==> src/rtl/axis_adc_spi_sampler.sv <==
// rtl/axis_adc_spi_sampler.sv - multi-channel SAR ADC SPI sampler with AXI-Stream output
//
// Purpose: drives a shared CONVST/SCK to NCH SAR ADCs at a programmable rate,
// deserialises all SDO lines in parallel, buffers whole sample sets in a FIFO
// and emits one AXI-Stream beat per channel, with TLAST on the last beat of
// every PKT_LEN-set packet. A set that does not fit in the FIFO is dropped
// whole and flagged on the sticky overflow output.
//
// Ports:
//   clk            system clock
//   rst            synchronous, active-low reset
//   sdo[NCH]       serial data, one line per ADC
//   sck            shared serial clock
//   convst         shared conversion start / chip select
//   din            held 1 (3-wire CS mode)
//   m_axis_*       output stream: tdata (sample), tuser (channel), tvalid,
//                  tready, tlast
//   overflow       sticky: a sample set was dropped
//
// Optional feature: define ADC_SIGN_EXT_EN to sign-extend samples into
// tdata[31:ADC_BITS]; otherwise those bits are zero.
module axis_adc_spi_sampler #(
  parameter int ADC_BITS   = 16,
  parameter int NCH        = 2,
  parameter int SAMPLE_DIV = 120,
  parameter int CONV_CYC   = 70,
  parameter int SCK_HALF   = 2,
  parameter int PKT_LEN    = 512,
  parameter int FIFO_DEPTH = 16
) (
  input  logic           clk,
  input  logic           rst,
  input  logic [NCH-1:0] sdo,
  output logic           sck,
  output logic           convst,
  output logic           din,
  output logic [31:0]    m_axis_tdata,
  output logic [2:0]     m_axis_tuser,
  output logic           m_axis_tvalid,
  input  logic           m_axis_tready,
  output logic           m_axis_tlast,
  output logic           overflow
);
  localparam int RW      = $clog2(SAMPLE_DIV + 1);
  localparam int CNT_MAX = (CONV_CYC > SCK_HALF) ? CONV_CYC : SCK_HALF;
  localparam int CW      = $clog2(CNT_MAX + 1);
  localparam int BW      = $clog2(ADC_BITS + 1);
  localparam int SW      = $clog2(PKT_LEN + 1);
  localparam int AW      = $clog2(FIFO_DEPTH);
  localparam int WW      = ADC_BITS + 4;

  typedef enum logic [2:0] {IDLE, CONV, SHIFT, CHECK, PUSH} state_t;
  state_t state_q, state_d;

  logic [RW-1:0]       rate_cnt;
  logic                tick;
  logic [CW-1:0]       cnt;
  logic                phase;
  logic [BW-1:0]       bit_cnt;
  logic [2:0]          ch;
  logic [SW-1:0]       set_cnt;
  logic [ADC_BITS-1:0] shreg [NCH];
  logic                half_end, last_bit, last_ch;
  logic                fifo_wr, fifo_rd, drop;
  logic [WW-1:0]       mem [FIFO_DEPTH];
  logic [AW-1:0]       wr_ptr, rd_ptr;
  logic [AW:0]         count;
  logic [ADC_BITS-1:0] push_sample;
  logic                push_last;
  logic [WW-1:0]       head;
  logic [31:0]         ext;

  // Registered tick: the first tick lands on the first cycle after reset
  // release, so convst rises one cycle later.
  always_ff @(posedge clk) begin
    if (!rst) begin
      rate_cnt <= '0;
      tick     <= 1'b0;
    end else begin
      tick     <= (rate_cnt == '0);
      rate_cnt <= (rate_cnt == RW'(SAMPLE_DIV - 1)) ? '0 : rate_cnt + 1'b1;
    end
  end

  assign half_end = (cnt == CW'(SCK_HALF - 1));
  assign last_bit = (bit_cnt == BW'(ADC_BITS - 1));
  assign last_ch  = (ch == 3'(NCH - 1));

  always_ff @(posedge clk) begin
    if (!rst) state_q <= IDLE;
    else      state_q <= state_d;
  end

  always_comb begin
    state_d = state_q;
    fifo_wr = 1'b0;
    drop    = 1'b0;
    unique case (state_q)
      IDLE:  if (tick) state_d = CONV;
      CONV:  if (cnt == CW'(CONV_CYC - 1)) state_d = SHIFT;
      SHIFT: if (half_end && phase && last_bit) state_d = CHECK;
      // Reserve room for the whole set up front so a partial set is never written.
      CHECK: begin
        if (count <= (AW+1)'(FIFO_DEPTH - NCH)) begin
          state_d = PUSH;
        end else begin
          drop    = 1'b1;
          state_d = IDLE;
        end
      end
      PUSH: begin
        fifo_wr = 1'b1;
        if (last_ch) state_d = IDLE;
      end
      default: state_d = IDLE;
    endcase
  end

  // cnt times CONV and each SCK half-period; phase is the SCK level.
  always_ff @(posedge clk) begin
    if (!rst) begin
      cnt      <= '0;
      phase    <= 1'b0;
      bit_cnt  <= '0;
      ch       <= '0;
      set_cnt  <= '0;
      overflow <= 1'b0;
    end else begin
      if (drop) overflow <= 1'b1;
      unique case (state_q)
        CONV: cnt <= (state_d == CONV) ? cnt + 1'b1 : '0;
        SHIFT: begin
          if (half_end) begin
            cnt   <= '0;
            phase <= ~phase;
            if (phase) bit_cnt <= last_bit ? '0 : bit_cnt + 1'b1;
          end else begin
            cnt <= cnt + 1'b1;
          end
        end
        PUSH: begin
          if (last_ch) begin
            ch      <= '0;
            set_cnt <= (set_cnt == SW'(PKT_LEN - 1)) ? '0 : set_cnt + 1'b1;
          end else begin
            ch <= ch + 1'b1;
          end
        end
        default: begin
          cnt     <= '0;
          phase   <= 1'b0;
          bit_cnt <= '0;
          ch      <= '0;
        end
      endcase
    end
  end

  // Capture on the edge where sck rises (end of the low phase), MSB first.
  always_ff @(posedge clk) begin
    if (!rst) begin
      for (int i = 0; i < NCH; i++) shreg[i] <= '0;
    end else if (state_q == SHIFT && half_end && !phase) begin
      for (int i = 0; i < NCH; i++) shreg[i] <= (shreg[i] << 1) | ADC_BITS'(sdo[i]);
    end
  end

  assign sck    = (state_q == SHIFT) && phase;
  assign convst = (state_q == CONV);
  assign din    = 1'b1;

  always_comb begin
    push_sample = shreg[0];
    for (int i = 1; i < NCH; i++) begin
      if (ch == 3'(i)) push_sample = shreg[i];
    end
  end

  assign push_last = last_ch && (set_cnt == SW'(PKT_LEN - 1));

  assign m_axis_tvalid = (count != '0);
  assign fifo_rd       = m_axis_tvalid && m_axis_tready;

  always_ff @(posedge clk) begin
    if (fifo_wr) mem[wr_ptr] <= {push_last, ch, push_sample};
  end

  always_ff @(posedge clk) begin
    if (!rst) begin
      wr_ptr <= '0;
      rd_ptr <= '0;
      count  <= '0;
    end else begin
      if (fifo_wr) wr_ptr <= wr_ptr + 1'b1;
      if (fifo_rd) rd_ptr <= rd_ptr + 1'b1;
      case ({fifo_wr, fifo_rd})
        2'b10:   count <= count + 1'b1;
        2'b01:   count <= count - 1'b1;
        default: count <= count;
      endcase
    end
  end

  assign head = mem[rd_ptr];

  always_comb begin
`ifdef ADC_SIGN_EXT_EN
    ext = {32{head[ADC_BITS-1]}};
`else
    ext = '0;
`endif
    ext[ADC_BITS-1:0] = head[ADC_BITS-1:0];
  end

  // Gate with tvalid so idle outputs read zero even though mem is not reset.
  assign m_axis_tdata = m_axis_tvalid ? ext : 32'd0;
  assign m_axis_tuser = m_axis_tvalid ? head[ADC_BITS+2:ADC_BITS] : 3'd0;
  assign m_axis_tlast = m_axis_tvalid && head[WW-1];
endmodule

==> config.mk <==
export PLATFORM = asap7
export DESIGN_NAME = axis_adc_spi_sampler
export DESIGN_NICKNAME = d
export VERILOG_FILES = /design/src/rtl/axis_adc_spi_sampler.sv
export SDC_FILE = /design/constraint.sdc
export NUM_CORES = 1
export LEC_CHECK = 0
export ABC_AREA = 1
export BUFFER_PORTS_ARGS = -buffer_cell BUFx4_ASAP7_75t_R
export CORE_MARGIN = 1.5
export CORE_UTILIZATION = 34
export CORNER = BC
export DETAILED_ROUTE_END_ITERATION = 6
export PLACE_DENSITY = 0.51
export SLEW_MARGIN = 0
export SYNTH_ARGS = -nofsm -noshare
export SYNTH_HDL_FRONTEND = slang
export SYNTH_SLANG_ARGS = --single-unit
==> constraint.sdc <==
# times in ps, capacitances in fF
create_clock -name clk -period 580 [get_ports clk]
set_clock_uncertainty 10 [all_clocks]
set_input_delay 58 -clock clk [delete_from_list [all_inputs] [get_ports clk]]
set_output_delay 58 -clock clk [all_outputs]
set_load 2 [all_outputs]
# ---- Word-level counts from Yosys, hierarchy flattened
# Memory sizes are Yosys's and may differ from the RTL's. A register that Yosys moved wholly into a read port is not among the register bits.
# Index checks and enable logic that the tools add are counted.
dict set report word_totals {
  word_cells 100
  register_bits 51
  output_inout_bits 41
  ram_bits 352
  n_memories 2
  latch_bits 0
  mem_bits_ro 0
}
dict set report op_classes {
  n_reduce_logical 19
  eq_ne 15
  mux 35
  addsub 9
  magnitude_cmp 1
  div_mod_pow 0
  shifts 0
  mul 0
  bitwise 7
}
# name words width rd rd_clocked_by_memory_dff write_ports line
set mem_list {}
lappend mem_list {mem 16 20 1 1 1 65} ;# logic [WW-1:0] mem [FIFO_DEPTH];
lappend mem_list {shreg 2 16 2 0 2 62} ;# logic [ADC_BITS-1:0] shreg [NCH];
# cell count
set op_table {}
lappend op_table {{$mux 16} 4}
lappend op_table {{$or 16x1->16} 2}
lappend op_table {{$mux 3} 7}
lappend op_table {{$pmux 7 s3} 1}
lappend op_table {{$pmux 5 s2} 2}
lappend op_table {{$mux 5} 3}
lappend op_table {{$pmux 3 s5} 1}
lappend op_table {{$add 7x1->7 const B} 2}
lappend op_table {{$eq 7x7->1 const B} 2}
lappend op_table {{$mux 7} 2}
lappend op_table {{$add 10x1->10 const B} 1}
lappend op_table {{$add 5x1->5 const B} 2}
lappend op_table {{$eq 10x9->1 const B} 1}
lappend op_table {{$mux 1} 10}
lappend op_table {{$mux 10} 1}
lappend op_table {{$eq 3x1->1 const B} 3}
lappend op_table {{$add 4x1->4 const B} 2}
lappend op_table {{$logic_and 1x1->1} 8}
lappend op_table {{$mux 4} 2}
lappend op_table {{$eq 7x1->1 const B} 1}
lappend op_table {{$logic_not 7->1} 1}
lappend op_table {{$eq 3x2->1 const B} 2}
lappend op_table {{$pmux 3 s2} 1}
lappend op_table {{$reduce_or 2->1} 3}
lappend op_table {{other kinds (17)} 22}

# ---- Logic depth before layout (Yosys ltp)
# Gate-level depths: netlist of run 1.
dict set report depth {
  ltp_word 8
  depth_mapped 10
  mapped_depth_nobuf 10
}

# ---- Worst setup path before layout of run 1
# No wires, ideal clock.
dict set report synth_timing {
  path_type {register to output}
  startpoint {reg with a tool-made name}
  endpoint {out m_axis_tuser[0]}
  setup_slack_ps 336.0
  path_stages_with_launch 10
  arrival_time_ps 176.0
  path_buffers 3
  path_cell_list {DFFHQNx1 BUFx2 INVx2 BUFx2 BUFx2 AO21x1 AO21x1 AOI21x1 OAI21x1 AOI21x1}
}
# item line
set synth_lines {}
lappend synth_lines {{end: declaration} 38} ;# output logic [2:0] m_axis_tuser,

==> results of run 1 <==
==> registers in the layout (all words and copies together), names as in the netlist, named ones only <==
| name | flops |
|---|---|
| ch | 3 |
| shreg | 32 |
| set_cnt | 10 |
| wr_ptr | 4 |
| overflow | 1 |
| count | 5 |
| rate_cnt | 7 |
| mem | 320 |
| state_q | 3 |
| cnt | 7 |
| tick | 1 |
| rd_ptr | 4 |
| bit_cnt | 5 |
| phase | 1 |
==> how the worst max path moves through the flow <==
| stage | start | to | slack [ps] |
|---|---|---|---|
| after detailed placement | flip-flop | m_axis_tuser[2] | 193 |
| after CTS | flip-flop | m_axis_tuser[2] | 107 |
| after global placement | flip-flop | m_axis_tuser[2] | 192 |
| after global routing | flip-flop | m_axis_tuser[2] | 89 |
| after floorplan | flip-flop | m_axis_tuser[0] | 336 |
| final | flip-flop | m_axis_tdata[0] | 106 |
==> final cells by class <==
cell class	count	area, um2	share of cell area, %
clock buffer	34	8.49	2.96
timing repair buffer	65	6.42	2.23
tie	17	0.744	0.259
tap	266	7.76	2.70
clock inverter	5	0.583	0.203
inverter	65	3.00	1.05
multi-input combinational	1400	141	49.3
sequential	407	119	41.4
==> worst reg2reg max path, delay by kind of cell, from the launching register on <==
family	cells	stage delay (ps)
and+or+nand+nor	4	285
buffers and inverters	1	14
AOI/OAI and AO/OA	1	19
DFF	1	52
==> power by group through the flow <==
stage | registers [mW] | logic (mW) | clock network [mW]
floorplan | 1.13 | 0.573 | 0
CTS | 1.11 | 0.759 | 0.815
finish | 1.10 | 0.755 | 0.804
global placement | 1.14 | 0.750 | 0
detailed placement | 1.14 | 0.758 | 0
global route | 1.10 | 0.791 | 0.843
==> cell usage after synthesis (all sizes together) <==
cell | instances | share of area (%)
TIEHI | 1 | 0.016
BUF | 232 | 6.4
OAI22 | 32 | 1.7
AOI21 | 122 | 5.1
NAND3 | 9 | 0.56
INV | 65 | 1.1
NOR3 | 7 | 0.45
AND4 | 4 | 0.15
AND5 | 1 | 0.042
AOI211 | 2 | 0.12
NAND2 | 90 | 2.9
OR5 | 3 | 0.12
NOR2 | 40 | 1.3
AOI221 | 1 | 0.073
AND2 | 25 | 0.78
OR2 | 5 | 0.16
TIELO | 1 | 0.016
XNOR2 | 1 | 0.057
OA21 | 60 | 2.2
XOR2 | 6 | 0.34
FA | 1 | 0.073
OR3 | 3 | 0.093
OAI21 | 325 | 13
OR4 | 7 | 0.25
AND3 | 26 | 0.81
DFFHQN | 407 | 42
OA211 | 2 | 0.083
AO21 | 628 | 20
==> repair_timing <==
action / 4_1_cts / 5_1_grt
setup endpoints to repair: 0 / 0
hold buffers: 2 / 0
hold endpoints to repair: 2 / 0
==> per-stage QoR <==
step,utilization (%),cell area (um2),hold slack [ps]
detailed placement,33.8,278,23.5
floorplan,-,282,22.3
finish,34.9,287,4.03
global route,34.9,287,2.01
CTS,34.9,287,0.551
global placement,33.8,278,23.2
==> cells by family (layout without fill, tap and decap cells) <==
group | Yosys count | in the layout | synth area share, %
buffers and inverters | 297 | 169 | 7.46
DFF | 407 | 407 | 42.2
AOI/OAI and AO/OA | 1172 | 1172 | 42.2
xor gates and xnor gates | 7 | 7 | 0.400
adders and majority gates | 1 | 1 | 0.0726
and+or+nand+nor | 220 | 220 | 7.58
other | 2 | 17 | 0.0311
==> routing by layer <==
metal / part of all wire, % / routed length (um) / vias up / global-route usage [%]
M1: - / - / 7045 / -
M2: 43 / 3000 / 11233 / 20.5
M3: 48 / 3320 / 863 / 16.3
M4: 6.8 / 466 / 87 / 1.22
M5: 1.7 / 114 / 0 / 0.882
M6: 0 / 0 / 0 / 0
M7: 0 / 0 / - / 0
==> flow_summary_export.csv, run 1 <==
group,metric,value,unit
die,die_y,31.7,um
placement,place_ws,193,ps
yosys,yosys_warnings,1,
setup_path,r2r-start,"state_q[1]",
cts,cts_max_path_buffers,3,
setup_path,cp_top_family,"buffers and inverters",
layout,area_growth,2.18,%
sta,setup_tns,0,ps
power,ir_drop,3230,uV
power,total_power,2.66,mW
setup_path,critical_path.cell_chain,"INVx2 > BUFx3 > AO21x1 > AO21x1 > AOI21x1 > OAI21x1 > AOI21x1 > BUFx4",
detailed_routing,final_antenna_net_count,0,
setup_path,timing.rr.end,"mem[10][18]",
die,initial_utilization,34.2,%
setup_path,r2r_cells,6,
sta,finalHoldViolCount,0,
setup_path,path_buf_inv,3,
sta,setup_violations,0,
setup_path,arrival,406,ps
sta,tightest_slew,258,ps
cts,clk_pin_slew,16,ps
detailed_routing,wire_per_inst,3.05,um
cts,cts_max_level,1,
power,power.density,9280,nW/um2
placement,dp_cells,2218,
power,netSwitchingFraction,31.0,%
sta,rsz0062_at_grt,"false",
detailed_routing,avgViaCountPerCell,8.51,
placement,gp_congestion,0.555,
detailed_routing,remaining_drc_errors,0,
detailed_routing,drt_iter0_markers,421,
worst_hold_path,hold_path.class,"primary input to flip-flop",
sta,maxSlewHeadroom,19.5,%
placement,dp_hpwl,4.03,mm
cts,clock-sinks,407,
yosys,syn_area,281,um2
layout,layout_commonest_cell,"AO21x1",
placement,numPortBuffers,28,
layout,drive_gt1_share,11.4,%
sta,fmax,2110,MHz
die,coreArea,822,um2
power,p_seq_share,41.5,%
setup_path,slowest_stage,"INVx2",
yosys,yosysSeqAreaShare,42.2,%
cts,cts_root_buf,"BUFx8",
setup_path,critPathMaxFanout,56,
yosys,synthCells,2106,
run,maxCapViolCount,0,
die,dieArea,1010,um2
yosys,syn_avg_cell_area,0.133,um2
sta,fin_ws,106,ps
grt,gr-total-overflow,0,
run_status,status,"finished clean",
setup_path,required,512,ps
cts,postCtsSetupRepairBufs,0,
setup_path,rrSetupSlack,190,ps
sta,fin_crit_sh,81.8,%
cts,cts_resized,0,
power,pwr-share-clk,30.2,%
worst_hold_path,hold_path_depth,4,
sta,post-route-min-period,474,ps
grt,grt_max_degree,140,
layout,fillers,3752,
setup_path,path_class,"flip-flop to output pin",
die,ios,46,
die,num_rows,106,
yosys,ys_ff_latch,407,
die,chipWidth,31.7,um
grt,grt.total_usage,8.04,%
setup_path,crit_path_start_kind,"flip-flop",
power,p_int,1.84,mW
setup_path,cp_num_cells,8,
worst_hold_path,min_from,"sdo[0]",
setup_path,end_kind,"output pin",
layout,nets,1985,
power,p_leak,191,nW
power,switchingPower,0.825,mW
setup_path,max_stage_delay,77,ps
layout,fin_cells,2259,
cts,cts_made_buffers,23,
grt,grt_pass1_wl,10.3,mm
yosys,yosys.cell_types.count,37,
layout,mostFrequentLayoutCells,"AO21x1, DFFHQNx1, OAI21x1, AOI21x1, NAND2x1",
power,combPwrFrac,28.3,%
cts,clk_latency,74,ps
detailed_routing,via_count,19228,
worst_hold_path,min_to,"shreg[0][0]",
sta,maxSlewViolCount,0,
layout,diodes,0,
cts,cts_tree,"built",
detailed_routing,firstDrtPassIters,4,
detailed_routing,wirelength,6.90,mm
grt,grt_pass1_vias,17312,
Power figures use the tool's default switching activity.
==> run 2, diff against run 1 <==
Clock period 580 ps to 480 ps, I/O delays scaled along.
==> run 2 against run 1 <==
Clock-buffer cell count decreased by 4; highest routed layer unchanged; flip-flop and latch count unchanged; first-iteration DRC count decreased by 8.6%; largest power group unchanged; critical path depth unchanged.
==> flow_summary_export.csv, run 2 (synthesis gave the netlist of run 1 again) <==
group,metric,value,unit
setup_path,crit_path_start_kind,"flip-flop",
sta,fmax,2200,MHz
sta,maxSlewViolCount,0,
placement,place_area,278,um2
detailed_routing,remaining_drc_errors,0,
cts,clk_pin_slew,15,ps
setup_path,path_class,"flip-flop to output pin",
sta,timing.hold.ws,5.90,ps
detailed_routing,wirelength,7.10,mm
die,coreArea,822,um2
grt,grt.total_usage,8.26,%
layout,largest_reg_flops,320,
run_status,status,"finished clean",
grt,grt_pass1_wl,10.5,mm
run,maxCapViolCount,0,
setup_path,critical_path.cell_chain,"BUFx3 > BUFx6f > AO21x1 > AO21x1 > AOI21x1 > OAI21x1 > AOI21x1 > BUFx4",
layout,reg_top3,"mem: 320 flops, shreg: 32 flops, set_cnt: 10 flops",
sta,setup_violations,0,
power,p_leak,194,nW
detailed_routing,wl_m3,3.45,mm
layout,fin_area,290,um2
power,power.density,11400,nW/um2
sta,setup_tns,0,ps
layout,fillers,3733,
layout,layout_commonest_cell,"AO21x1",
cts,cts_made_buffers,23,
cts,cts_max_level,1,
layout,diodes,0,
placement,gp_congestion,0.545,
detailed_routing,avgViaCountPerCell,8.57,
cts,cts_resized,0,
detailed_routing,routed-wl-m4,488,um
power,total_power,3.32,mW
layout,nets,1994,
cts,cts_root_buf,"BUFx8",
setup_path,arrival,396,ps
cts,postCtsSetupRepairBufs,0,
grt,grt_max_degree,99,
layout,drive_gt1_share,11.9,%
sta,tightest_slew,247,ps
worst_hold_path,hold_path.class,"primary input to flip-flop",
die,num_rows,106,
power,ir_drop,3410,uV
layout,regMostFlops,"mem",
setup_path,critPathMaxFanout,98,
placement,numPortBuffers,28,
layout,mostFrequentLayoutCells,"AO21x1, DFFHQNx1, OAI21x1, AOI21x1, NAND2x1",
die,ios,46,
cts,cts_tree,"built",
grt,gr-total-overflow,0,
sta,fin_crit_sh,94.6,%
layout,area_growth,3.06,%
cts,clock-sinks,407,
cts,clk_latency,74,ps
setup_path,max_stage_delay,52,ps
layout,fin_cells,2271,
setup_path,path_buf_inv,3,
sta,post-route-min-period,454,ps
detailed_routing,final_antenna_net_count,0,
placement,dp_cells,2223,
die,initial_utilization,34.2,%
die,chipWidth,31.7,um
setup_path,slowest_stage,"BUFx3",
cts,cts_max_path_buffers,3,
detailed_routing,via_count,19458,
sta,finalHoldViolCount,0,
detailed_routing,firstDrtPassIters,4,
detailed_routing,wl_m2,3.03,mm
cts,cts_hold_buf,6,
setup_path,required,422,ps
detailed_routing,wire_per_inst,3.12,um
sta,maxSlewHeadroom,22.7,%
setup_path,end_kind,"output pin",
sta,rsz0062_at_grt,"false",
die,dieArea,1010,um2
setup_path,cp_top_family,"buffers and inverters",
placement,dp_hpwl,4.18,mm
die,die_y,31.7,um
grt,grt_pass1_vias,17413,
detailed_routing,drt_iter0_markers,385,
-- run 2: cell count changes in the layout (fill, tap and decap cells not counted) --
cell / change
INVx6: +1
CKINVDCx6p67: +1
INVx13: -1
INVx5: +3
CKINVDCx8: +1
BUFx24: +3
BUFx4f: -5
INVx3: +2
BUFx2: +2
BUFx6f: +6
BUFx16f: -1
-- run 2: cell type report --
class                           count  area, um2  share of cell area (%)
Inverter                           65       3.00                    1.04
Clock buffer                       30       9.07                    3.13
Tap cell                          266       7.76                    2.68
Multi-Input combinational cell   1400        141                    48.8
Clock inverter                     12       1.60                   0.554
Tie cell                           17      0.744                   0.257
Sequential cell                   407        119                    41.0
Timing Repair Buffer               74       7.26                    2.51
-- run 2: stage by stage --
| stage | utilization [%] | worst slack [ps] |
|---|---|---|
| floorplan | - | 241 |
| global placement | 33.9 | 115 |
| detailed placement | 33.9 | 114 |
| CTS | 35.2 | 40.3 |
| global route | 35.2 | 21.3 |
| finish | 35.2 | 25.8 |
-- run 2: where the power goes --
part / internal [mW] / leakage [nW] / switching (mW) / total, mW
clock network: 0.561 / 10.1 / 0.501 / 1.06
logic: 0.416 / 130 / 0.510 / 0.927
registers: 1.30 / 54.1 / 0.0237 / 1.33
-- run 2: worst reg2reg max path, delay by kind of cell, from the launching register on --
family	cells	stage delay, ps
simple gates	5	247
flops	1	52
compound gates	1	36
buf+inv	1	14
-- run 2: worst paths after layout --
| check | from | slack, ps | cells past startpoint | end |
|---|---|---|---|---|
| worst max-delay path | flip-flop | 26 | 8 | m_axis_tdata[12] |
| worst min-delay path | sdo[0] | 6 | 5 | shreg[0][0] |
| worst max register to register | state_q[1] | 104 | 7 | shreg[0][15] |
| worst min register to register | bit_cnt[4] | 24 | 1 | bit_cnt[4] |
-- run 2: layer usage --
metal,share of wire (%),vias up,track usage (%)
M3,49,954,17.0
M2,43,11335,20.7
M4,6.9,103,1.24
M1,-,7066,-
M7,0,-,0
M5,1.7,0,0.973
M6,0,0,0
==> run 3, diff against run 2 <==
Settings changed: PLACE_DENSITY 0.51 to unset, REMOVE_ABC_BUFFERS set to 1.
==> run 3 against run 2 <==
Combinational power fell by 2%; register-to-register slack improved by 13 ps; clock power barely moved; design area fell by 0.12%; clock-buffer cell count rose by 3; cell count fell by 0.13%; worst hold slack got worse by 2.0 ps; maximum frequency rose by 12%; via count rose by 0.18%; non-clock buffer count rose by 1; critical path type unchanged; critical endpoint is now m_axis_tlast.
==> flow_summary_export.csv, run 3 (synthesis gave the netlist of run 1 again) <==
group,metric,value,unit
detailed_routing,remaining_drc_errors,0,
cts,cts_max_level,1,
setup_path,path_class,"flip-flop to output pin",
sta,timing.hold.ws,3.92,ps
sta,post-route-min-period,406,ps
layout,mostFrequentLayoutCells,"AO21x1, DFFHQNx1, OAI21x1, AOI21x1, NAND2x1",
power,ir_drop,5540,uV
cts,clk_latency,74,ps
die,die_y,31.7,um
setup_path,arrival,348,ps
detailed_routing,wire_per_inst,2.98,um
die,chipWidth,31.7,um
grt,grt_max_degree,100,
cts,cts_max_path_buffers,3,
cts,clock-sinks,407,
sta,setup_violations,0,
placement,dp_cells,2225,
run,maxCapViolCount,0,
die,initial_utilization,34.2,%
placement,gp_congestion,0.555,
detailed_routing,wirelength,6.76,mm
layout,drive_gt1_share,11.7,%
sta,setup_tns,0,ps
layout,area_growth,2.93,%
sta,fin_crit_sh,84.6,%
die,coreArea,822,um2
layout,regMostFlops,"mem",
cts,postCtsSetupRepairBufs,0,
cts,clk_pin_slew,15,ps
sta,fin_ws,74.0,ps
setup_path,critPathMaxFanout,92,
die,ios,46,
power,power.density,11300,nW/um2
layout,reg_top3,"mem: 320 flops, shreg: 32 flops, set_cnt: 10 flops",
detailed_routing,firstDrtPassIters,4,
layout,diodes,0,
layout,fin_cells,2268,
sta,maxSlewViolCount,0,
detailed_routing,avgViaCountPerCell,8.59,
grt,grt.total_usage,7.86,%
run_status,status,"finished clean",
setup_path,end_kind,"output pin",
layout,nets,1994,
power,p_leak,194,nW
grt,gr-total-overflow,0,
grt,grt_pass1_vias,17610,
cts,cts_root_buf,"BUFx8",
placement,numPortBuffers,28,
layout,layout_commonest_cell,"AO21x1",
sta,tightest_slew,252,ps
detailed_routing,drt_iter0_markers,458,
sta,fmax,2460,MHz
setup_path,required,422,ps
detailed_routing,via_count,19493,
sta,finalHoldViolCount,0,
die,num_rows,106,
layout,fin_util,35.2,%
cts,cts_tree,"built",
layout,fillers,3626,
placement,dp_hpwl,4.04,mm
sta,maxSlewHeadroom,21.2,%
worst_hold_path,hold_path.class,"primary input to flip-flop",
cts,cts_made_buffers,22,
grt,grt_pass1_wl,10.1,mm
layout,largest_reg_flops,320,
placement,place_ws,135,ps
die,dieArea,1010,um2
setup_path,crit_path_start_kind,"flip-flop",
detailed_routing,final_antenna_net_count,0,
sta,rsz0062_at_grt,"false",
==> run 3: cell types whose count changed in the layout (fill, tap and decap cells not counted), moves of 2 or more <==
cell,delta
BUFx3,+4
BUFx4f,+3
BUFx6f,-3
INVx5,-3
AND3x1,+2
AND3x2,-2
INVx3,-2
==> run 3: worst max-delay path, stage by stage (launching register included) <==
cell      delay, ps
DFFHQNx3         52
INVx3            24
BUFx24           45
AO21x1           30
AO21x1           17
AOI21x1          11
OAI21x1          11
AOI21x1          13
BUFx4            25
==> run 3: layer usage <==
metal	routed length [um]	GRT usage [%]	up-vias
M1	-	-	7063
M2	2720	19.1	11168
M3	3310	16.3	1155
M4	583	1.46	103
M5	141	1.12	2
M6	0	0	2
M7	4	0.0498	-
==> run 3: area by class of cell <==
class | instances | area [um2] | area share, %
repair buffers | 75 | 7.54 | 2.61
well taps | 266 | 7.76 | 2.68
clock buffers | 33 | 9.33 | 3.23
flip-flops and latches | 407 | 119 | 41.1
inverters | 65 | 3.00 | 1.04
clock inverters | 5 | 0.744 | 0.257
multi-input cells | 1400 | 141 | 48.9
tie cells | 17 | 0.744 | 0.257
==> run 3: worst paths after layout <==
check	start	to	slack, ps	cells past startpoint
setup reg to reg	state_q[1]	mem[2][15]	117	7
hold reg to reg	shreg[0][15]	shreg[0][15]	24	1
setup / recovery	flip-flop	m_axis_tlast	74	8
hold / removal	rst	count[3]	4	3
==> run 3: what timing repair did <==
action / CTS / global route
resized for setup: 0 / 0
hold buffers: 4 / 1
hold endpoints to repair: 2 / 1
==> run 3: through the flow <==
stage / total power, mW / area (um2)
after CTS: 3.28 / 289
after global placement: 2.28 / 279
after floorplan: 2.06 / 264
after detailed placement: 2.28 / 279
final: 3.27 / 289
after global routing: 3.35 / 289
==> run 3: report_power, final <==
group	internal [mW]	switching, mW	leakage, nW
clock	0.561	0.473	9.76
sequential	1.30	0.0207	54.1
combinational	0.401	0.509	130
total	2.26	1.00	194
